<file path="config.mk">
export PLATFORM = ihp-sg13g2
export DESIGN_NAME = control_flow_unit_pipe
export DESIGN_NICKNAME = d
export VERILOG_FILES = /design/src/rtl/control_flow_unit_pipe.sv
export SDC_FILE = /design/constraint.sdc
export NUM_CORES = 1
export LEC_CHECK = 0
export BUFFER_PORTS_ARGS = -buffer_cell sg13g2_buf_2
export CAP_MARGIN = 20
export CORE_MARGIN = 18
export CORE_UTILIZATION = 55
export DETAILED_ROUTE_END_ITERATION = 8
export GPL_ROUTABILITY_DRIVEN = 0
export PLACE_DENSITY_LB_ADDON = 0.25
export SLEW_MARGIN = 20
export SYNTH_ARGS = -nofsm -noshare
export SYNTH_HDL_FRONTEND = slang
export SYNTH_SLANG_ARGS = --single-unit
</file>
<file path="constraint.sdc">
create_clock -name clk -period 8 [get_ports clk]
set_input_delay 0.8 -clock clk [delete_from_list [all_inputs] [get_ports clk]]
set_output_delay 0.8 -clock clk [all_outputs]
set_load 0.05 [all_outputs]
</file>
<file path="src/rtl/control_flow_unit_pipe.sv">
// control_flow_unit_pipe: elastic, multi-stage control-flow execute unit.
// Resolves JAL/JALR and the six RV32 conditional branches when an op is accepted
// from D. The outcome travels down the pipe to W, where a redirecting op raises
// the squash notification. Any squash, whether from this unit or from another,
// kills the younger ops still in flight here.
//
// D_uop encoding: 0 JAL, 1 JALR, 2 BEQ, 3 BNE, 4 BLT, 5 BGE, 6 BLTU, 7 BGEU.
//
// Optional feature, macro CFU_PRED_CHECK_EN: the op's resolved next PC is compared
// with D_pred_tgt. Only a mismatch squashes, and the squash target is the actual
// next PC. A mispredict counter, mispred_cnt, is also added.
module control_flow_unit_pipe #(
  parameter int p_seq_num_bits = 5,
  parameter int p_num_stages   = 2
) (
  input  logic                      clk,
  input  logic                      rst,
  input  logic                      D_val,
  output logic                      D_rdy,
  input  logic [31:0]               D_pc,
  input  logic [p_seq_num_bits-1:0] D_seq_num,
  input  logic [31:0]               D_op1,
  input  logic [31:0]               D_op2,
  input  logic [31:0]               D_op3,
  input  logic [4:0]                D_waddr,
  input  logic [2:0]                D_uop,
`ifdef CFU_PRED_CHECK_EN
  input  logic [31:0]               D_pred_tgt,
  output logic [31:0]               mispred_cnt,
`endif
  output logic                      W_val,
  input  logic                      W_rdy,
  output logic [31:0]               W_pc,
  output logic [p_seq_num_bits-1:0] W_seq_num,
  output logic [4:0]                W_waddr,
  output logic [31:0]               W_wdata,
  output logic                      W_wen,
  input  logic                      sq_in_val,
  input  logic [p_seq_num_bits-1:0] sq_in_seq_num,
  output logic                      squash_val,
  output logic [p_seq_num_bits-1:0] squash_seq_num,
  output logic [31:0]               squash_target
);

  localparam int SN   = p_seq_num_bits;
  localparam int LAST = p_num_stages - 1;

  localparam logic [2:0] UOP_JAL  = 3'd0;
  localparam logic [2:0] UOP_JALR = 3'd1;
  localparam logic [2:0] UOP_BEQ  = 3'd2;
  localparam logic [2:0] UOP_BNE  = 3'd3;
  localparam logic [2:0] UOP_BLT  = 3'd4;
  localparam logic [2:0] UOP_BGE  = 3'd5;
  localparam logic [2:0] UOP_BLTU = 3'd6;
  localparam logic [2:0] UOP_BGEU = 3'd7;

  typedef struct packed {
    logic [31:0]   pc;
    logic [SN-1:0] seq;
    logic [4:0]    waddr;
    logic [31:0]   wdata;
    logic          wen;
    logic [31:0]   tgt;
    logic          redir;
  } stage_t;

  stage_t          st [p_num_stages];
  logic [LAST:0]   st_val;
  logic [LAST:0]   free;
  logic [LAST:0]   kill;
  logic            kill_d;
  logic            w_xfer;
  logic            last_kill_ext;
  stage_t          res;
  logic [31:0]     pc4;
  logic [31:0]     br_tgt;
  logic [31:0]     jr_sum;

  // a is younger than b when (a - b) mod 2^SN lies in [1, 2^(SN-1)).
  function automatic logic younger(input logic [SN-1:0] a, input logic [SN-1:0] b);
    logic [SN-1:0] d;
    d = a - b;
    return (d != '0) && !d[SN-1];
  endfunction

  assign pc4    = D_pc + 32'd4;
  assign br_tgt = D_pc + D_op3;
  assign jr_sum = D_op1 + D_op3;

  // Resolve the incoming op so that only the outcome has to be carried down the pipe.
  always_comb begin
    logic redir;
    logic taken;
    logic [31:0] tgt;
`ifdef CFU_PRED_CHECK_EN
    logic [31:0] actual;
`endif
    res       = '0;
    res.pc    = D_pc;
    res.seq   = D_seq_num;
    redir     = 1'b0;
    taken     = 1'b0;
    tgt       = br_tgt;
    case (D_uop)
      UOP_JAL: begin
        redir     = 1'b1;
        res.waddr = D_waddr;
        res.wdata = pc4;
        res.wen   = 1'b1;
      end
      UOP_JALR: begin
        redir     = 1'b1;
        tgt       = jr_sum & ~32'd1;
        res.waddr = D_waddr;
        res.wdata = pc4;
        res.wen   = 1'b1;
      end
      UOP_BEQ:  taken = (D_op1 == D_op2);
      UOP_BNE:  taken = (D_op1 != D_op2);
      UOP_BLT:  taken = ($signed(D_op1) <  $signed(D_op2));
      UOP_BGE:  taken = ($signed(D_op1) >= $signed(D_op2));
      UOP_BLTU: taken = (D_op1 <  D_op2);
      UOP_BGEU: taken = (D_op1 >= D_op2);
      default:  taken = 1'b0;
    endcase
    redir = redir || taken;
`ifdef CFU_PRED_CHECK_EN
    actual    = redir ? tgt : pc4;
    res.redir = (actual != D_pred_tgt);
    res.tgt   = actual;
`else
    res.redir = redir;
    res.tgt   = tgt;
`endif
  end

  // The retiring op can only be killed by an external squash; its own squash never covers itself.
  assign last_kill_ext = sq_in_val && younger(st[LAST].seq, sq_in_seq_num);
  assign W_val         = st_val[LAST] && !last_kill_ext;
  assign w_xfer        = W_val && W_rdy;
  assign squash_val    = w_xfer && st[LAST].redir;

  assign W_pc           = st[LAST].pc;
  assign W_seq_num      = st[LAST].seq;
  assign W_waddr        = st[LAST].waddr;
  assign W_wdata        = st[LAST].wdata;
  assign W_wen          = st[LAST].wen;
  assign squash_seq_num = st[LAST].seq;
  assign squash_target  = st[LAST].tgt;

  // A stage can take new contents when it or any stage downstream has a hole, or when the last stage retires.
  always_comb begin
    logic all_full;
    all_full = 1'b1;
    free     = '0;
    for (int i = LAST; i >= 0; i--) begin
      all_full = all_full && st_val[i];
      free[i]  = !all_full || w_xfer;
    end
  end

  assign D_rdy = free[0];

  // Kill every stage op, and any op arriving from D, that is younger than an active squash.
  always_comb begin
    kill = '0;
    for (int i = 0; i <= LAST; i++) begin
      kill[i] = (sq_in_val && younger(st[i].seq, sq_in_seq_num)) ||
                (squash_val && younger(st[i].seq, st[LAST].seq));
    end
    kill_d = (sq_in_val && younger(D_seq_num, sq_in_seq_num)) ||
             (squash_val && younger(D_seq_num, st[LAST].seq));
  end

  // Pipeline registers: advance into free stages, and drop killed ops where they stand.
  always_ff @(posedge clk or negedge rst) begin
    if (!rst) begin
      st_val <= '0;
      for (int i = 0; i <= LAST; i++) st[i] <= '0;
    end else begin
      for (int i = LAST; i >= 1; i--) begin
        if (free[i]) begin
          st_val[i] <= st_val[i-1] && !kill[i-1];
          st[i]     <= st[i-1];
        end else begin
          st_val[i] <= st_val[i] && !kill[i];
        end
      end
      if (free[0]) begin
        st_val[0] <= D_val && !kill_d;
        if (D_val) st[0] <= res;
      end else begin
        st_val[0] <= st_val[0] && !kill[0];
      end
    end
  end

`ifdef CFU_PRED_CHECK_EN
  // Count each mispredict squash; the counter wraps at 2^32.
  always_ff @(posedge clk or negedge rst) begin
    if (!rst) mispred_cnt <= '0;
    else if (squash_val) mispred_cnt <= mispred_cnt + 32'd1;
  end
`endif

endmodule

</file>
<file path="ihp-sg13g2_excerpts/config.mk">
# Some lines of ihp-sg13g2/config.mk
# The design's config.mk overrides what is set with ?=.
export DONT_USE_CELLS += \
sg13g2_lgcp_1 \
sg13g2_sighold \
sg13g2_slgcp_1 \
sg13g2_dfrbp_2
export MIN_ROUTING_LAYER    ?= Metal2
export MAX_ROUTING_LAYER    ?= Metal5
</file>
<file path="ihp-sg13g2_excerpts/tech.lef">
# Some lines of ihp-sg13g2/lef/sg13g2_tech.lef
LAYER Metal2
  TYPE ROUTING ;
  DIRECTION VERTICAL ;
  PITCH 0.48 ;
  WIDTH 0.20 ;
END Metal2
LAYER Metal3
  TYPE ROUTING ;
  DIRECTION HORIZONTAL ;
  PITCH 0.42 ;
  WIDTH 0.20 ;
END Metal3
LAYER Metal4
  TYPE ROUTING ;
  DIRECTION VERTICAL ;
  PITCH 0.48 ;
  WIDTH 0.20 ;
END Metal4
LAYER Metal5
  TYPE ROUTING ;
  DIRECTION HORIZONTAL ;
  PITCH 0.42 ;
  WIDTH 0.20 ;
END Metal5
# Some lines of ihp-sg13g2/lef/sg13g2_stdcell.lef
SITE CoreSite
  CLASS CORE ;
  SIZE 0.48 BY 3.78 ;
END CoreSite
</file>
<file path="ihp-sg13g2_excerpts/setRC.tcl">
# Some lines of ihp-sg13g2/setRC.tcl
# kohm/um and pF/um, for estimates until the routed wires are extracted.
set_layer_rc -layer Metal2 -resistance 2.53519E-03 -capacitance 1.69121E-04
set_layer_rc -layer Metal3 -resistance 1.54329E-03 -capacitance 1.82832E-04
set_layer_rc -layer Metal4 -resistance 6.31424E-04 -capacitance 1.66454E-04
set_layer_rc -layer Metal5 -resistance 6.84051E-04 -capacitance 8.57431E-05
set_wire_rc -signal -resistance 2.07259E-03 -capacitance 1.73072E-04
set_wire_rc -clock -resistance 2.48603E-03 -capacitance 1.44812E-04
</file>
<file path="ihp-sg13g2_excerpts/cells.lib">
/* Parts of the Liberty data used for synthesis and timing (excerpt, values as in the source). It
   holds, for a selection of cell families, the type with the most instances after synthesis of the
   first run. Some cells of the worst setup path after layout of the first run are included. Delay
   tables are given for some arcs of that path, cut to the rows and columns near its slews and
   loads. Of an arc's conditions, only those that set its delay on the path are kept. Further tables
   are examples, with their first few index points only. Other cells, attributes and tables are
   omitted. */
/* ihp-sg13g2/lib/sg13g2_stdcell_typ_1p20V_25C.lib */
library (sg13g2_stdcell_typ_1p20V_25C) {
  delay_model : table_lookup;
  capacitive_load_unit (1,pf);
  leakage_power_unit : "1pW";
  time_unit : "1ns";
  voltage_unit : "1V";
  input_threshold_pct_fall : 50;
  input_threshold_pct_rise : 50;
  nom_temperature : 25;
  nom_voltage : 1.2;
  output_threshold_pct_fall : 50;
  output_threshold_pct_rise : 50;
  slew_lower_threshold_pct_fall : 20;
  slew_lower_threshold_pct_rise : 20;
  slew_upper_threshold_pct_fall : 80;
  slew_upper_threshold_pct_rise : 80;
  operating_conditions (sg13g2_stdcell_typ_1p20V_25C) {
    process : 1;
    temperature : 25;
    voltage : 1.2;
  }
  power_lut_template (POWER_7x7ds1) {
    variable_1 : input_transition_time;
    variable_2 : total_output_net_capacitance;
  }
  lu_table_template (TIMING_DELAY_7x7ds1) {
    variable_1 : input_net_transition;
    variable_2 : total_output_net_capacitance;
  }
  power_lut_template (passive_POWER_7x1ds1) {
    variable_1 : input_transition_time;
  }
  cell (sg13g2_a221oi_1) {
    area : 14.5152;
    pin (Y) {
      direction : "output";
      function : "!((A1*A2)+(B1*B2)+C1)";
      max_capacitance : 0.3;
      timing () {
        related_pin : "B1";
        timing_sense : negative_unate;
        timing_type : combinational;
        when : "(A1 * !A2 * B2 * !C1)";
        cell_rise (TIMING_DELAY_7x7ds1) {
          index_1 ("0.0186, 0.0966");
          index_2 ("0.0234, 0.039, 0.0648");
          values ( \
            "0.296232, 0.433787, 0.660945", \
            "0.32595, 0.464102, 0.691878" \
          );
        }
      }
    }
    pin (A1) {
      direction : "input";
      capacitance : 0.00296655;
    }
    pin (A2) {
      direction : "input";
      capacitance : 0.00300247;
    }
    pin (B1) {
      direction : "input";
      capacitance : 0.00292453;
    }
    pin (B2) {
      direction : "input";
      capacitance : 0.00302059;
    }
    pin (C1) {
      direction : "input";
      capacitance : 0.0028559;
    }
  }
  cell (sg13g2_buf_1) {
    area : 7.2576;
    cell_leakage_power : 110.317;
    pin (X) {
      direction : "output";
      function : "A";
      max_capacitance : 0.3;
    }
    pin (A) {
      direction : "input";
      capacitance : 0.00226339;
    }
  }
  cell (sg13g2_buf_2) {
    area : 9.072;
    pin (X) {
      direction : "output";
      function : "A";
      max_capacitance : 0.6;
      timing () {
        related_pin : "A";
        timing_sense : positive_unate;
        timing_type : combinational;
        cell_rise (TIMING_DELAY_7x7ds1) {
          index_1 ("0.0186, 0.0966, 0.174");
          index_2 ("0.001, 0.0468");
          values ( \
            "0.0560683, 0.126202", \
            "0.0935084, 0.164723", \
            "0.117733, 0.190429" \
          );
        }
      }
    }
    pin (A) {
      direction : "input";
      capacitance : 0.00261926;
    }
  }
  cell (sg13g2_dfrbpq_1) {
    area : 48.9888;
    cell_leakage_power : 510.516;
    pin (Q) {
      direction : "output";
      function : "IQ";
      max_capacitance : 0.3;
    }
    pin (CLK) {
      direction : "input";
      capacitance : 0.00276968;
      internal_power () {
        rise_power (passive_POWER_7x1ds1) {
          index_1 ("0.0186, 0.0966, 0.174");
          values ( \
            "0.0110468, 0.0106605, 0.0106869" \
          );
        }
      }
    }
    pin (D) {
      direction : "input";
      capacitance : 0.00141962;
    }
    pin (RESET_B) {
      direction : "input";
      capacitance : 0.00508666;
    }
    ff (IQ,IQN) {
      clear : "RESET_B'";
      clocked_on : "CLK";
      next_state : "D";
    }
  }
  cell (sg13g2_mux2_1) {
    area : 18.144;
    cell_leakage_power : 246.339;
    pin (X) {
      direction : "output";
      function : "(!S*A0)+(S*A1)";
      max_capacitance : 0.3;
      internal_power () {
        related_pin : "S";
        rise_power (POWER_7x7ds1) {
          index_1 ("0.0186, 0.0966, 0.174");
          index_2 ("0.001, 0.0234");
          values ( \
            "0.00907677, 0.00945737", \
            "0.00898543, 0.00934673", \
            "0.00895423, 0.00924473" \
          );
        }
      }
    }
    pin (A0) {
      direction : "input";
      capacitance : 0.00278055;
    }
    pin (A1) {
      direction : "input";
      capacitance : 0.00288461;
    }
    pin (S) {
      direction : "input";
      capacitance : 0.00505031;
    }
  }
  cell (sg13g2_nand2_1) {
    area : 7.2576;
    cell_leakage_power : 81.2456;
    pin (Y) {
      direction : "output";
      function : "!(A*B)";
      max_capacitance : 0.3;
    }
    pin (A) {
      direction : "input";
      capacitance : 0.00288593;
    }
    pin (B) {
      direction : "input";
      capacitance : 0.00297812;
    }
  }
  cell (sg13g2_nand3_1) {
    area : 9.072;
    pin (Y) {
      direction : "output";
      function : "!(A*B*C)";
      max_capacitance : 0.3;
      timing () {
        related_pin : "B";
        timing_sense : negative_unate;
        timing_type : combinational;
        cell_fall (TIMING_DELAY_7x7ds1) {
          index_1 ("0.0186, 0.0966");
          index_2 ("0.001, 0.0234");
          values ( \
            "0.0533148, 0.188643", \
            "0.0793009, 0.223065" \
          );
        }
      }
    }
    pin (A) {
      direction : "input";
      capacitance : 0.00287977;
    }
    pin (B) {
      direction : "input";
      capacitance : 0.00300949;
    }
    pin (C) {
      direction : "input";
      capacitance : 0.00297917;
    }
  }
  cell (sg13g2_nor4_1) {
    area : 10.8864;
    pin (Y) {
      direction : "output";
      function : "!(A+B+C+D)";
      max_capacitance : 0.3;
      timing () {
        related_pin : "B";
        timing_sense : negative_unate;
        timing_type : combinational;
        cell_rise (TIMING_DELAY_7x7ds1) {
          index_1 ("0.0186, 0.0966");
          index_2 ("0.001, 0.0234, 0.039");
          values ( \
            "0.110973, 0.377816, 0.561058", \
            "0.136035, 0.404107, 0.587948" \
          );
        }
      }
    }
    pin (A) {
      direction : "input";
      capacitance : 0.00298675;
    }
    pin (B) {
      direction : "input";
      capacitance : 0.003003;
    }
    pin (C) {
      direction : "input";
      capacitance : 0.00297233;
    }
    pin (D) {
      direction : "input";
      capacitance : 0.00283259;
    }
  }
  cell (sg13g2_o21ai_1) {
    area : 9.072;
    cell_leakage_power : 126.64;
    pin (Y) {
      direction : "output";
      function : "!((A1+A2)*B1)";
      max_capacitance : 0.3;
      timing () {
        related_pin : "A1";
        timing_sense : negative_unate;
        timing_type : combinational;
        cell_fall (TIMING_DELAY_7x7ds1) {
          index_1 ("0.0966, 0.174");
          index_2 ("0.0234, 0.039, 0.0648");
          values ( \
            "0.176555, 0.241735, 0.348663", \
            "0.206298, 0.274053, 0.382101" \
          );
        }
      }
    }
    pin (A1) {
      direction : "input";
      capacitance : 0.00337155;
    }
    pin (A2) {
      direction : "input";
      capacitance : 0.0033406;
    }
    pin (B1) {
      direction : "input";
      capacitance : 0.00320963;
    }
  }
  cell (sg13g2_or2_1) {
    area : 9.072;
    pin (X) {
      direction : "output";
      function : "(A+B)";
      max_capacitance : 0.3;
      timing () {
        related_pin : "A";
        timing_sense : positive_unate;
        timing_type : combinational;
        cell_fall (TIMING_DELAY_7x7ds1) {
          index_1 ("0.0966, 0.174, 0.3294");
          index_2 ("0.001, 0.0234");
          values ( \
            "0.122088, 0.187558", \
            "0.142595, 0.209748", \
            "0.172335, 0.242905" \
          );
        }
      }
    }
    pin (A) {
      direction : "input";
      capacitance : 0.00246875;
    }
    pin (B) {
      direction : "input";
      capacitance : 0.00229712;
    }
  }
}
</file>
# After elaboration in Yosys (flattened, before gate mapping)
# Index checks and enable logic that the tools add are counted.
# op_classes
n_lt_le_gt_ge,4
addsub,9
mux,6
n_eq_ne,9
reduce_logical,46
# ops
cell,count
32-bit adder,2
32-bit greater-or-equal comparator,2
32-bit < comparator,2
38-bit 2-to-1 mux,1
32-bit by 3-bit adder with 32-bit output (second input constant),1
32-bit equality test,1
32-bit 2-to-1 mux,1
32-bit inequality test,1
5-bit nonzero test,6
5-bit subtractor,6
1-bit logical AND,19
3-bit equality test (second input constant),4
1-bit zero test,12
3-bit by 2-bit equality test with 1-bit output (second input constant),2
1-bit logical OR,6
1-bit one-hot mux with 6 select lines,1
3-bit by 1-bit equality test with 1-bit output (second input constant),1
3-bit zero test,1
1-bit 2-to-1 mux,3
2-bit AND reduction,1
2-bit OR reduction,1
# word_totals
out_inout_bits,115
inputBits,151
regBits,218
word_cells,89

# Longest topological paths before layout
# Gate-level depths: netlist of the first run.
# depth
word_depth,13
ltp_mapped,20
depth_no_buf,13

# Worst setup path before layout of the first run
# Ideal clock, no wire load.
# synth_path
path_kind,input to register
start,input D_pc[5]
end,register st[173] in the netlist's numbering
arrival_ns,3.052
slack_ns,4.819
cell_stages,20
path_buffers,7
t_required_ns,7.872
setup_ns,0.128
path_cell_list,buf_16 -> and4_1 -> buf_8 -> and4_1 -> buf_8 -> and4_1 -> buf_8 -> nand4_1 -> nor2_2 -> and4_1 -> buf_8 -> and3_2 -> and2_2 -> buf_8 -> and2_2 -> and2_2 -> buf_8 -> nand4_1 -> xor2_1 -> o21ai_1
# synth_via
elab_chain_len,2
# synth_lines
element,line,source
from (decl),20,"input logic [31:0] D_pc,"
32-bit by 3-bit adder with 32-bit output,86,assign pc4 = D_pc + 32'd4;
38-bit 2-to-1 mux,104,case (D_uop)
"to (signal, indexed assignment)",184,st[i] <= st[i-1];
to (decl),67,stage_t st [p_num_stages];
# Every way passes these cells.
# A chain may end at the register's enable or synchronous reset.

# Worst setup path in the final report of the first run
# layout_path
start,input D_pc[0]
end,register st[140] in the netlist's numbering
# layout_via
elab_chain_len,2
# layout_lines
element,line,source
32-bit adder,87,assign br_tgt = D_pc + D_op3;
32-bit 2-to-1 mux,104,
# Every way passes these cells.

# Cells and area after synthesis of the first run, for the excerpt's cell types
# synth_cells_by_type
lib_cell,count,total_area_um2
buf_1,253,1836.2
dfrbpq_1,218,10679.6
o21ai_1,181,1642.0
nand2_1,153,1110.4
mux2_1,142,2576.4
nand3_1,43,390.1
buf_2,34,308.4
a221oi_1,27,391.9
or2_1,22,199.6
nor4_1,14,152.4
other types (23),656,6860.9
all cells,1743,26148.0

# Slew, load and delay along the final worst setup path of the first run
# With extracted wires. A load is pins plus wire; the timer also models wire resistance, so a delay can differ from the table's value at that load.
# layout_path_start
path_kind,input to register
port_arrival_ns,0.8000
# layout_arcs
lib_cell,arc,edges,wire_delay_in_ns,input_slew_ns,load_cap_pF,arc_delay_ns
buf_2,A->X,rise->rise,0.0000,0.0001,0.0354,0.0991
a21o_1,A1->X,rise->rise,0.0011,0.0807,0.0121,0.1445
a221oi_1,B1->Y,rise->fall,0.0001,0.0624,0.0179,0.1395
or2_1,A->X,fall->fall,0.0004,0.1487,0.0036,0.1437
a221oi_1,B1->Y,fall->rise,0.0000,0.0313,0.0481,0.5175
a22oi_1,A2->Y,rise->fall,0.0021,0.6439,0.0120,0.2595
o21ai_1,A1->Y,fall->rise,0.0001,0.1694,0.0102,0.1820
o21ai_1,A1->Y,rise->fall,0.0001,0.1408,0.0331,0.2346
o21ai_1,A1->Y,fall->rise,0.0008,0.2097,0.0134,0.2166
a21o_1,B1->X,rise->rise,0.0003,0.1747,0.0221,0.1742
a221oi_1,B1->Y,rise->fall,0.0002,0.1006,0.0039,0.0922
nor4_1,B->Y,fall->rise,0.0000,0.0852,0.0082,0.2190
or2_1,A->X,rise->rise,0.0001,0.1943,0.0038,0.1304
nand3_1,B->Y,rise->fall,0.0000,0.0318,0.0018,0.0629
# layout_path_end
arrival_ns,3.4211
t_required_ns,8.1736
slack_ns,4.7525

==> results.md, run 1 <==
- Status: complete, no violations
- Number of design rule violations left after detail routing: 0
- # setup viols final: 0
- Period Utilization, post-route: 40.6%
- Power share of the sequential group: 49.3%
- Total negative slack for setup checks: 0 ns
- Clock Tree Buf Depth: 3
- Top cell type's share of synthesized area: 40.8%
- Largest stage delay on the critical path: 0.52 ns
- Fin crit period: 3.25 ns
- Number of library cell types mapped by synthesis: 33
- Starting utilization of the core area: 55.8%
- Cell Pwr Density: 144 nW/um2
- Clock slew seen by the registers of the worst setup and hold paths: 0.03 ns
- Per-instance average area after synthesis: 15.0 um2
- Unrepaired setup endpoints after global routing: false
- Taps Inserted: 0
- Ranking of synthesized cells by area: sg13g2_dfrbpq_1 (41%), sg13g2_mux2_1 (9.9%), sg13g2_buf_1 (7.0%)
- Cts bufs inserted: 33
- Vertical extent of the die: 254 um
- Max-fanout violation count: 0
- Net switching fraction of the power: 28.8%
- Nets: 2013
- Prevailing post-synth register cell: sg13g2_dfrbpq_1
- Source-to-sink clock delay at the later pin of the worst-skew pair: 0.31 ns
- CTS-repair resized insts: 0
- Port-buffer cells: 265
- Number of warnings reported in the yosys synthesis log: 1
- Synthesized instance count: 1743
- Standard-cell rows: 57
- Number of detailed-routing iterations run before antenna repair: 5
- Pin count of the biggest net entering global routing: 9
- Post-detailed-route wirelength per cell: 30.0 um
- Final antenna diode count: 0
- Proportion of synthesized chip area in sequential cells: 40.8%
- Worst slew margin relative to its limit: 74.3%
- Top cell type by total area after synthesis: sg13g2_dfrbpq_1
- Overall global routing resource usage: 11.1%
- Internal portion of total power: 2.92 mW
- Number of global-route vias before repair: 12.0k
- Startpoint type of the worst setup path: input port
- Die W: 254 um
- Leakage power of the design: 1330 nW
- Global-route wire length before repair: 84300 um
- Worst clock skew on the final layout: 0.0145 ns
- Residual overflow from global routing: 0
- Post-synthesis net count: 1894
- Initial antenna violation count: 0
- Slew at the pin closest to its max-slew limit: 0.644 ns
- Worst-path maximum fanout: 7
- Core utilization of the finished layout: 60.6%
- Fraction of final layout cells sized beyond drive strength 1: 16.3%
- H-tree Lvls: 2
- Net Switching: 1.18 mW
- Worst Hold Class: reg2reg
- HPWL Detailed: 46000 um
- Final hold vios: 0
- Clock network fraction of design power: 21.5%
- Peak supply drop: 0.00188 V
- Vias per std cell: 6.34
- CTS root buffer: sg13g2_buf_8
- Worst Path Class, Setup: in2reg
- Layout overhead on the synthesized area: 8.63%
- Peak clock frequency supported by timing: 308 MHz
- Final instance count without filler cells: 1861
- Share of total power in combinational logic: 29.2%
- Seq cells post-synth: 218
- Design area: 28400 um2
- Total wire length: 55800 um
- Setup slack of the most critical reg-to-reg path: 5.12 ns
- Post-route antenna net violation count: 0
- Placed cell areas: 27000 um2
- CTS hold repair buffers: 0
- Die footprint: 64500 um2
- Slew Viols, Final: 0
- Max-capacitance violation count: 0
- Data arrival, critical path: 3.42 ns
- Data required time of the worst path: 8.17 ns
- Kind of end point of the critical path: register
- Setup repair bufs after CTS: 0
- Highest-delay cell along the critical path: sg13g2_a221oi_1
- Ordered cell list for the critical path: buf_2, a21o_1, a221oi_1, or2_1, a221oi_1, a22oi_1, o21ai_1, o21ai_1, o21ai_1, a21o_1, a221oi_1, nor4_1, or2_1, nand3_1
- Total via count after detailed routing: 11.8k
- First-iteration detailed-routing DRC count: 695
- Area inside the core boundary: 46800 um2
- Number of top-level design ports: 266
- Post-synthesis instance area: 26100 um2
- Sink Count: 218
- Total instance count after detailed placement: 1827
- CTS tree: built
power groups by stage:
| stage | Sequential (mW) | Combinational [mW] | Clock (mW) |
|---|---|---|---|
| 2_1_floorplan | 1.97 | 0.976 | 0 |
| 3_3_place_gp | 2.03 | 1.19 | 0 |
| 3_5_place_dp | 2.04 | 1.20 | 0 |
| 4_1_cts | 2.03 | 1.21 | 0.881 |
| 5_1_grt | 2.05 | 1.28 | 0.924 |
| 6_report | 2.02 | 1.20 | 0.880 |
per-stage QoR:
| step | setup slack (ns) | power (mW) | hold WS (ns) |
|---|---|---|---|
| final | 4.75 | 4.10 | 0.280 |
| after detailed placement | 4.51 | 3.24 | 0.276 |
| after floorplan | 4.82 | 2.95 | 0.262 |
| after CTS | 4.83 | 4.12 | 0.283 |
| after global routing | 4.53 | 4.26 | 0.296 |
| after global placement | 4.65 | 3.22 | 0.271 |
layer usage:
metal,vias up,global-route usage [%],share of wire (%),routed length [um]
Metal2,5377,25.9,50,27900
Metal3,273,19.0,47,26500
Metal1,6146,-,-,-
Metal5,-,0,0.059,33
Metal4,5,0.0739,2.3,1300
cells by family (layout without fill, tap and decap cells):
group | count (synthesis) | in the layout | share of synthesized area [%]
AND/OR/NAND/NOR | 520 | 520 | 17.3
buffers and inverters | 370 | 488 | 10.8
AO/OA/AOI/OAI | 357 | 357 | 13.7
flip-flops | 218 | 218 | 40.8
multiplexers | 142 | 142 | 9.85
XOR/XNOR | 136 | 136 | 7.55
sequential cells by signal (all words and copies together), names as in the netlist:
signal         cells
st               109
W_pc              32
W_wdata           32
squash_target     32
W_seq_num          5
W_waddr            5
st_val             2
W_wen              1
worst max-delay path: cells and delay by family:
kind | cells | cell delay (ns)
AND/OR/NAND/NOR | 4 | 0.55
buffers and inverters | 1 | 0.10
AO/OA/AOI/OAI | 9 | 1.95
path summary, 6_finish.rpt:
path / start / end / depth (start not counted)
max: D_pc[0] / st[140]$_DFFE_PN0P_ / 14
max in group asynchronous: rst / W_wdata[18]$_DFFE_PN0P_ / 6
min reg2reg: st[147]$_DFFE_PN0P_ / st[147]$_DFFE_PN0P_ / 2
max reg2reg: W_seq_num[0]$_DFFE_PN0P_ / st[122]$_DFFE_PN0P_ / 18
min in group asynchronous: rst / st[183]$_DFFE_PN0P_ / 1
min: st[147]$_DFFE_PN0P_ / st[147]$_DFFE_PN0P_ / 2
layout by cell type, fill, tap and decap left out, drive strengths merged:
cell type / n
a22oi: 31
mux2: 142
nor4: 14
xor2: 46
buf: 419
a21o: 36
inv: 69
nand3b: 10
nand4: 13
a221oi: 27
dfrbpq: 218
or3: 9
xnor2: 90
nand2: 153
a21oi: 82
nand2b: 40
o21ai: 181
and4: 10
and2: 32
or4: 5
nor3: 37
or2: 22
nand3: 43
nor2: 93
and3: 11
nor2b: 28
final cells by class:
type	instances	area (um2)
clock buffers	34	1430
inverters	69	376
fillers	2473	18400
flip-flops and latches	218	10700
repair buffers	385	3270
multi-input cells	1155	12600
cells in the mapped netlist (14+ instances only):
library cell	instances
sg13g2_nand2_1	153
sg13g2_or2_1	22
sg13g2_nor2b_1	28
sg13g2_a22oi_1	31
sg13g2_a221oi_1	27
sg13g2_mux2_1	142
sg13g2_o21ai_1	181
sg13g2_buf_2	34
sg13g2_nand3_1	43
sg13g2_a21o_1	36
sg13g2_inv_1	69
sg13g2_xor2_1	46
sg13g2_nor3_1	37
sg13g2_nor4_1	14
sg13g2_and2_1	29
sg13g2_nor2_1	92
sg13g2_xnor2_1	90
sg13g2_a21oi_1	82
sg13g2_dfrbpq_1	218
sg13g2_nand2b_1	40
sg13g2_buf_1	253
No activity file was read; power rests on OpenSTA's default activity.
==> run 2, diff against run 1 <==
--- a/config.mk
+++ b/config.mk
@@ -5,6 +5,7 @@
 export SDC_FILE = /design/constraint.sdc
 export NUM_CORES = 1
 export LEC_CHECK = 0
+export ABC_AREA = 1
 export BUFFER_PORTS_ARGS = -buffer_cell sg13g2_buf_2
 export CAP_MARGIN = 20
 export CORE_MARGIN = 18
==> constraint.sdc (replaced) <==
create_clock -name clk -period 3.1 [get_ports clk]
set_input_delay 0.31 -clock clk [delete_from_list [all_inputs] [get_ports clk]]
set_output_delay 0.31 -clock clk [all_outputs]
set_load 0.05 [all_outputs]
==> run 2 against run 1 <==
  * The flow now finishes with violations (negative setup slack)
  * Clock skew shrank 0.0036 ns
  * Via count rose by 6.5%
  * Combinational power grew to 2.7 times the previous value
  * First-iteration DRC count fell by 9.4%
  * Non-clock buffer count grew 172
  * Total power increased to 2.7 times the previous value
  * Synthesized area down 6.6%
  * Core utilization is 6.5 points higher
  * Setup slack got worse by 5.2 ns
  * Critical path type unchanged
  * Register-to-register slack got worse by 4.4 ns
  * Clock power grew to 2.6 times the previous value
==> results.md, run 2 <==
- Most frequent cells after synthesis: sg13g2_nand2_1 (422), sg13g2_inv_1 (265), sg13g2_dfrbpq_1 (218), sg13g2_o21ai_1 (171), sg13g2_buf_1 (148) (was sg13g2_buf_1 (253), sg13g2_dfrbpq_1 (218), sg13g2_o21ai_1 (181), sg13g2_nand2_1 (153), sg13g2_mux2_1 (142))
- Cell Pwr Density: 372 nW/um2 (was 144 nW/um2)
- Period Utilization, post-route: 114%
- Pre-CTS WS: -0.319 ns (was 4.51 ns)
- Total via count after detailed routing: 12.6k (was 11.8k)
- Dominant combinational cell family by area after synthesis: simple AND/OR/NAND/NOR gates (unchanged)
- Top reg by flops: st (unchanged)
- Worst Hold Class: in2reg (was reg2reg)
- Number of library cell types mapped by synthesis: 31 (was 33)
- Die W: 247 um (was 254 um)
- Slew at the pin closest to its max-slew limit: 0.430 ns (was 0.644 ns)
- Global-route wire length before repair: 81600 um (was 84300 um)
- Data arrival, critical path: 3.71 ns (was 3.42 ns)
- Internal portion of total power: 7.68 mW (was 2.92 mW)
- Per-instance average area after synthesis: 13.6 um2 (was 15.0 um2)
- Status: finished with violations (was complete, no violations)
- Layout overhead on the synthesized area: 20.1% (was 8.63%)
- Nets: 2389 (was 2013)
- Setup ws final: -0.427 ns (was 4.75 ns)
- Top cell type's share of synthesized area: 43.7% (was 40.8%)
- Max-capacitance violation count: 0 (unchanged)
- CTS hold repair buffers: 0 (unchanged)
- Mux cell area share after synthesis: 7.36% (was 9.85%)
- Unrepaired setup endpoints after global routing: true (was false)
- H-tree Lvls: 2 (unchanged)
- Kind of end point of the critical path: register (unchanged)
- Worst Path Class, Setup: in2reg (unchanged)
- Leakage power of the design: 1080 nW (was 1330 nW)
- Prevailing post-synth register cell: sg13g2_dfrbpq_1 (unchanged)
- Worst slew margin relative to its limit: 82.8% (was 74.3%)
- HPWL Detailed: 44100 um (was 46000 um)
- Largest stage delay on the critical path: 0.11 ns (was 0.52 ns)
- Taps Inserted: 0 (unchanged)
- CTS tree: built (unchanged)
- Post-layout power: 10.9 mW (was 4.10 mW)
- Initial antenna violation count: 0 (unchanged)
- Number of detailed-routing iterations run before antenna repair: 5 (unchanged)
- Most frequent standard cell in the layout excluding fill and tap cells: sg13g2_nand2_1 (was sg13g2_buf_2)
- Post-detailed-route wirelength per cell: 24.4 um (was 30.0 um)
- Data required time of the worst path: 3.29 ns (was 8.17 ns)
- Number of design rule violations left after detail routing: 0 (unchanged)
- Vertical extent of the die: 247 um (was 254 um)
- Seq cells post-synth: 218 (unchanged)
- # setup viols final: 4 (was 0)
- Proportion of synthesized chip area in sequential cells: 43.7% (was 40.8%)
- Fraction of final layout cells sized beyond drive strength 1: 19.2% (was 16.3%)
- Final hold vios: 0 (unchanged)
- Setup slack of the most critical reg-to-reg path: 0.75 ns (was 5.12 ns)
- Xor/xnor share of the synthesized area: 0.773% (was 7.55%)
- Cell with the most instances on the worst path: sg13g2_buf_1
- Die footprint: 60900 um2 (was 64500 um2)
- Worst clock skew on the final layout: 0.0109 ns (was 0.0145 ns)
- Number of top-level design ports: 266 (unchanged)
- Final antenna diode count: 0 (unchanged)
- Worst-path maximum fanout: 3 (was 7)
- Residual overflow from global routing: 0 (unchanged)
- Synthesized instance count: 1801 (was 1743)
- Fraction of the mapped netlist area in compound gates: 10.7% (was 13.7%)
- Share of synthesized cell area in and, or, nand and nor gates: 25.5% (was 17.3%)
- Cts bufs inserted: 33 (unchanged)
- Fin crit period: 3.53 ns
- Max FFs per register: 109 (unchanged)
- Total wire length: 54600 um (was 55800 um)
- Clock Tree Buf Depth: 3 (unchanged)
- Vias per std cell: 5.62 (was 6.34)
- CTS root buffer: sg13g2_buf_8 (unchanged)
- Ranking of synthesized cells by area: sg13g2_dfrbpq_1 (44%), sg13g2_nand2_1 (13%), sg13g2_mux2_1 (7.4%) (was sg13g2_dfrbpq_1 (41%), sg13g2_mux2_1 (9.9%), sg13g2_buf_1 (7.0%))
- Net switching fraction of the power: 29.6% (was 28.8%)
- Slew Viols, Final: 0 (unchanged)
- Top cell type by total area after synthesis: sg13g2_dfrbpq_1 (unchanged)
- Area inside the core boundary: 43700 um2 (was 46800 um2)
- Port-buffer cells: 265 (unchanged)
- Max-fanout violation count: 0 (unchanged)
- Peak clock frequency supported by timing: 284 MHz
- Share of total power in combinational logic: 30.1% (was 29.2%)
- Post-route antenna net violation count: 0 (unchanged)
- Violated checks: negative setup slack
- Starting utilization of the core area: 55.9% (was 55.8%)
- Post-synthesis instance area: 24400 um2 (was 26100 um2)
- Cell count of the worst reg-to-reg path: 16 (was 18)
- Clock network fraction of design power: 20.8% (was 21.5%)
- Post-synthesis net count: 1952 (was 1894)
- Standard-cell rows: 55 (was 57)
- Pin count of the biggest net entering global routing: 9 (unchanged)
- Overall global routing resource usage: 11.2% (was 11.1%)
- Net Switching: 3.22 mW (was 1.18 mW)
- Sink Count: 218 (unchanged)
- First-iteration detailed-routing DRC count: 630 (was 695)
- Clock slew seen by the registers of the worst setup and hold paths: 0.03 ns (about the same)
- Power share of the sequential group: 49.1% (was 49.3%)
- Highest-delay cell along the critical path: sg13g2_a21oi_1 (was sg13g2_a221oi_1)
- WHS Path Cells: 3 (was 2)
- Peak supply drop: 0.0115 V (was 0.00188 V)
- Number of warnings reported in the yosys synthesis log: 1 (unchanged)
- Most frequent cells in the layout: sg13g2_nand2_1 (413), sg13g2_buf_1 (291), sg13g2_inv_1 (260), sg13g2_buf_2 (260), sg13g2_dfrbpq_1 (218) (was sg13g2_buf_2 (265), sg13g2_dfrbpq_1 (218), sg13g2_o21ai_1 (181))
- Number of global-route vias before repair: 12.6k (was 12.0k)
- Cell with the most instances after synthesis: sg13g2_nand2_1 (was sg13g2_buf_1)
- Source-to-sink clock delay at the later pin of the worst-skew pair: 0.31 ns (about the same)
- Startpoint type of the worst setup path: input port (unchanged)
run 2: cell type report:
| cell class | count | area (um2) |
|---|---|---|
| Fill cell | 2235 | 14400 |
| Multi-Input combinational cell | 1136 | 10900 |
| Sequential cell | 218 | 10700 |
| Timing Repair Buffer | 557 | 4660 |
| Inverter | 292 | 1680 |
| Clock buffer | 34 | 1430 |
run 2: cell families (layout without fill, tap and decap cells):
| family | after synthesis | in the layout |
|---|---|---|
| mux | 99 | 99 |
| compound gates | 276 | 276 |
| buf+inv | 447 | 883 |
| flops | 218 | 218 |
| simple gates | 748 | 748 |
| xor+xnor | 13 | 13 |
run 2: what timing repair did:
action	in CTS	in global routing
endpoints found under the hold margin	0	0
setup buffers	0	65
resized for setup	0	30
setup endpoints to repair	0	9
run 2: worst max-delay path: cells and delay by family:
kind            cells  cell delay, ns
compound gates      4            0.37
simple gates        7            0.48
buf+inv            35            2.56
run 2: per-stage QoR:
step / setup TNS (ns) / std cells / area [um2] / util, % / hold WS, ns
4_1_cts: 0 / 2172 / 28700 / 65.6 / 0.151
6_report: -0.556 / 2237 / 29300 / 67.1 / 0.181
2_1_floorplan: 0 / 1801 / 24400 / - / 0.266
3_3_place_gp: -0.996 / 2138 / 27200 / 62.3 / 0.276
3_5_place_dp: -1.58 / 2138 / 27200 / 62.3 / 0.280
5_1_grt: -1.72 / 2237 / 29300 / 67.1 / 0.146
run 2: metal layers:
layer,GRT usage (%),vias to the layer above,share of wire [%],routed length (um)
Metal1,-,6684,-,-
Metal2,26.6,5547,50,27500
Metal3,18.6,340,45,24400
Metal4,0.702,0,4.9,2670
Metal5,0,-,0,0
run 2: power by group through the flow:
stage	Clock (mW)	Sequential, mW	Combinational [mW]
4_1_cts	2.28	5.37	3.25
3_5_place_dp	0	5.39	3.23
2_1_floorplan	0	5.25	2.51
5_1_grt	2.39	5.44	3.52
3_3_place_gp	0	5.37	3.19
6_report	2.27	5.36	3.28
run 2: worst paths after layout:
check / endpoint / start
max in group asynchronous: W_waddr[3]$_DFFE_PN0P_ / rst
worst min register to register: W_wdata[25]$_DFFE_PN0P_ / W_wdata[25]$_DFFE_PN0P_
min in group asynchronous: squash_target[7]$_DFFE_PN0P_ / rst
worst min-delay path: st[176]$_DFFE_PN0P_ / D_waddr[2]
worst max register to register: st[171]$_DFFE_PN0P_ / W_seq_num[1]$_DFFE_PN0P_
worst max-delay path: st[115]$_DFFE_PN0P_ / D_op3[1]
==> run 3, diff against run 2 <==
==> constraint.sdc (replaced) <==
create_clock -name clk -period 3.1 [get_ports clk]
set_input_delay 0.62 -clock clk [delete_from_list [all_inputs] [get_ports clk]]
set_output_delay 0.62 -clock clk [all_outputs]
set_load 0.05 [all_outputs]
==> run 3 against run 2 <==
  * The flow still finishes with violations (negative setup slack)
  * Flip-flop and latch count unchanged
  * Count of clock-buffer cells in the layout unchanged
  * Cell area up 6.9%
  * Setup slack worse by 0.17 ns
  * Clock power about the same
  * Critical path depth down 5
  * Core utilization up 4.6 points
  * Clock skew up 0.0021 ns
  * Via count up 16%
  * Sequential power about the same
==> results.md, run 3 (synthesis results as in run 2) <==
- Number of detailed-routing iterations run before antenna repair: 5 (unchanged)
- Layout overhead on the synthesized area: 28.4% (was 20.1%)
- Sink Count: 218 (unchanged)
- Post-detailed-route wirelength per cell: 26.3 um (was 24.4 um)
- Design area: 31300 um2 (was 29300 um2)
- Nets: 2626 (was 2389)
- Cts bufs inserted: 33 (unchanged)
- HPWL Detailed: 44800 um (was 44100 um)
- Clock Tree Buf Depth: 3 (unchanged)
- Metal4 Wirelength: 6420 um (was 2670 um)
- Highest-delay cell along the critical path: sg13g2_nand3b_1 (was sg13g2_a21oi_1)
- Fill cell instance count of the final layout: 2029 (was 2235)
- Total wire length: 65200 um (was 54600 um)
- Worst clock skew on the final layout: 0.0130 ns (was 0.0109 ns)
- Final hold vios: 0 (unchanged)
- Pin count of the biggest net entering global routing: 9 (unchanged)
- Taps Inserted: 0 (unchanged)
- Number of global-route vias before repair: 14.9k (was 12.6k)
- Die W: 247 um (unchanged)
- Number of top-level design ports: 266 (unchanged)
- H-tree Lvls: 2 (unchanged)
- First-iteration detailed-routing DRC count: 1133 (was 630)
- Slew at the pin closest to its max-slew limit: 0.425 ns (was 0.430 ns)
- Data required time of the worst path: 3.27 ns (was 3.29 ns)
- Power share of the sequential group: 48.3% (was 49.1%)
- WL Metal3: 27300 um (was 24400 um)
- Overall global routing resource usage: 14.4% (was 11.2%)
- Number of design rule violations left after detail routing: 0 (unchanged)
- Peak clock frequency supported by timing: 270 MHz (was 284 MHz)
- Residual overflow from global routing: 0 (unchanged)
- Clock network fraction of design power: 20.4% (was 20.8%)
- Post-layout power: 11.1 mW (was 10.9 mW)
- Cell with the most instances on the worst path: sg13g2_nand3_1 (was sg13g2_buf_1)
- Data arrival, critical path: 3.88 ns (was 3.71 ns)
- Net switching fraction of the power: 30.1% (was 29.6%)
- Max FFs per register: 109 (unchanged)
- Unrepaired setup endpoints after global routing: true (unchanged)
- Vias per std cell: 5.91 (was 5.62)
- Worst slew margin relative to its limit: 83.1% (was 82.8%)
- Metal2 routed wirelength after detailed routing: 31400 um (was 27500 um)
- Max-fanout violation count: 0 (unchanged)
- Peak supply drop: 0.0108 V (was 0.0115 V)
- Internal portion of total power: 7.77 mW (was 7.68 mW)
- Area inside the core boundary: 43700 um2 (unchanged)
- Area occupied by multi-input gates: 10900 um2 (about the same)
- Max-capacitance violation count: 0 (unchanged)
- Most frequent standard cell in the layout excluding fill and tap cells: sg13g2_buf_1 (was sg13g2_nand2_1)
- Die footprint: 60900 um2 (unchanged)
- Kind of end point of the critical path: register (unchanged)
- Period Utilization, post-route: 119% (was 114%)
- Initial antenna violation count: 0 (unchanged)
- Share of total power in combinational logic: 31.3% (was 30.1%)
- CTS root buffer: sg13g2_buf_8 (unchanged)
- Violated checks: negative setup slack (unchanged)
- Final antenna diode count: 0 (unchanged)
- Fin crit period: 3.70 ns (was 3.53 ns)
- Global-route wire length before repair: 103000 um (was 81600 um)
- Startpoint type of the worst setup path: input port (unchanged)
- Port-buffer cells: 265 (unchanged)
- Post-route antenna net violation count: 0 (unchanged)
- Fraction of final layout cells sized beyond drive strength 1: 18.9% (was 19.2%)
- # setup viols final: 15 (was 4)
- Worst reg2reg path startpoint: W_seq_num[1]$_DFFE_PN0P_ (unchanged)
- Worst-path maximum fanout: 3 (unchanged)
- First element of the critical path: D_op3[1] (unchanged)
- Total buffers and inverters traversed by the critical path: 4 (was 35)
- Worst Path Class, Setup: in2reg (unchanged)
- Storage element area: 10700 um2 (unchanged)
- Standard-cell rows: 55 (unchanged)
- Most frequent cells in the layout: sg13g2_buf_1 (499), sg13g2_nand2_1 (410), sg13g2_buf_2 (277) (was sg13g2_nand2_1 (413), sg13g2_buf_1 (291), sg13g2_inv_1 (260), sg13g2_buf_2 (260), sg13g2_dfrbpq_1 (218))
- Leakage power of the design: 1000 nW (was 1080 nW)
- Placed cell areas: 27400 um2 (was 27200 um2)
- Kind of cell adding the most delay to the critical path: simple AND/OR/NAND/NOR gates (was buffers and inverters)
- Worst Hold Class: reg2reg (was in2reg)
- Largest stage delay on the critical path: 0.14 ns (was 0.11 ns)
- Cell Pwr Density: 355 nW/um2 (was 372 nW/um2)
- Core utilization of the finished layout: 71.7% (was 67.1%)
- Setup ws final: -0.601 ns (was -0.427 ns)
- Top reg by flops: st (unchanged)
- Vertical extent of the die: 247 um (unchanged)
- Total via count after detailed routing: 14.6k (was 12.6k)
- Net Switching: 3.35 mW (was 3.22 mW)
- CTS tree: built (unchanged)
- Starting utilization of the core area: 55.9% (unchanged)
- Status: finished with violations (unchanged)
- Worst Hold Launch: W_wdata[3]$_DFFE_PN0P_ (was D_waddr[2])
- Clock slew seen by the registers of the worst setup and hold paths: 0.03 ns (about the same)
- Source-to-sink clock delay at the later pin of the worst-skew pair: 0.31 ns (about the same)
- Slew Viols, Final: 0 (unchanged)
[run 3: power by group through the flow]
| stage | clock network (mW) | logic, mW | registers (mW) |
|---|---|---|---|
| 3_5_place_dp | 0 | 3.25 | 5.39 |
| 5_1_grt | 2.39 | 3.73 | 5.44 |
| 4_1_cts | 2.28 | 3.44 | 5.37 |
| 3_3_place_gp | 0 | 3.19 | 5.37 |
| 2_1_floorplan | 0 | 2.51 | 5.25 |
| 6_report | 2.27 | 3.48 | 5.37 |
[run 3: worst register-to-register path: stages (launching register included)]
cell	delay, ns
sg13g2_dfrbpq_1	0.24
sg13g2_inv_1	0.12
sg13g2_a22oi_1	0.13
sg13g2_nand2_1	0.07
sg13g2_nand2_1	0.05
sg13g2_nand3_1	0.08
sg13g2_a21oi_1	0.13
sg13g2_nand2_1	0.09
sg13g2_nand2_1	0.12
sg13g2_inv_1	0.10
sg13g2_nand2_1	0.06
sg13g2_nand2_1	0.17
sg13g2_nor2_1	0.27
sg13g2_buf_1	0.29
sg13g2_buf_2	0.20
sg13g2_nand3_1	0.12
sg13g2_o21ai_1	0.07
[run 3: repair_timing]
action,CTS,global route
hold buffers,0,0
hold endpoints to repair,0,0
setup endpoints to repair,8,27
pin swaps,19,51
resized for setup,24,38
setup buffers,387,104
[run 3: per-layer routing]
layer   global-route usage [%]  share of wire [%]  vias to the layer above
Metal2                    34.8                 48                     6609
Metal3                    20.7                 42                      855
Metal1                       -                  -                     7148
Metal5                       0              0.012                        -
Metal4                    3.90                9.8                        4
[run 3: stage by stage]
step	worst slack, ns	cells	hold slack (ns)	setup TNS [ns]
floorplan	-0.194	1801	0.266	-0.477
global placement	-0.534	2158	0.278	-4.06
detailed placement	-0.637	2158	0.281	-5.01
CTS	-0.218	2578	0.289	-3.31
global route	-0.891	2474	0.299	-8.53
finish	-0.601	2474	0.288	-5.15
[run 3: layout make-up]
class / count / share of cell area, %
inverter: 292 / 5.38
clock buffer: 34 / 4.57
timing repair buffer: 794 / 21.1
multi-input combinational: 1136 / 34.8
sequential: 218 / 34.1
[run 3: worst paths after layout]
path | to | slack (ns) | cells past startpoint
setup / recovery | st[139]$_DFFE_PN0P_ | -0.60 | 41
hold / removal | W_wdata[3]$_DFFE_PN0P_ | 0.29 | 2
setup reg to reg | st[152]$_DFFE_PN0P_ | 0.66 | 16
hold reg to reg | W_wdata[3]$_DFFE_PN0P_ | 0.29 | 2
max in group asynchronous | st[183]$_DFFE_PN0P_ | 1.63 | 5
min in group asynchronous | W_pc[15]$_DFFE_PN0P_ | 0.59 | 1
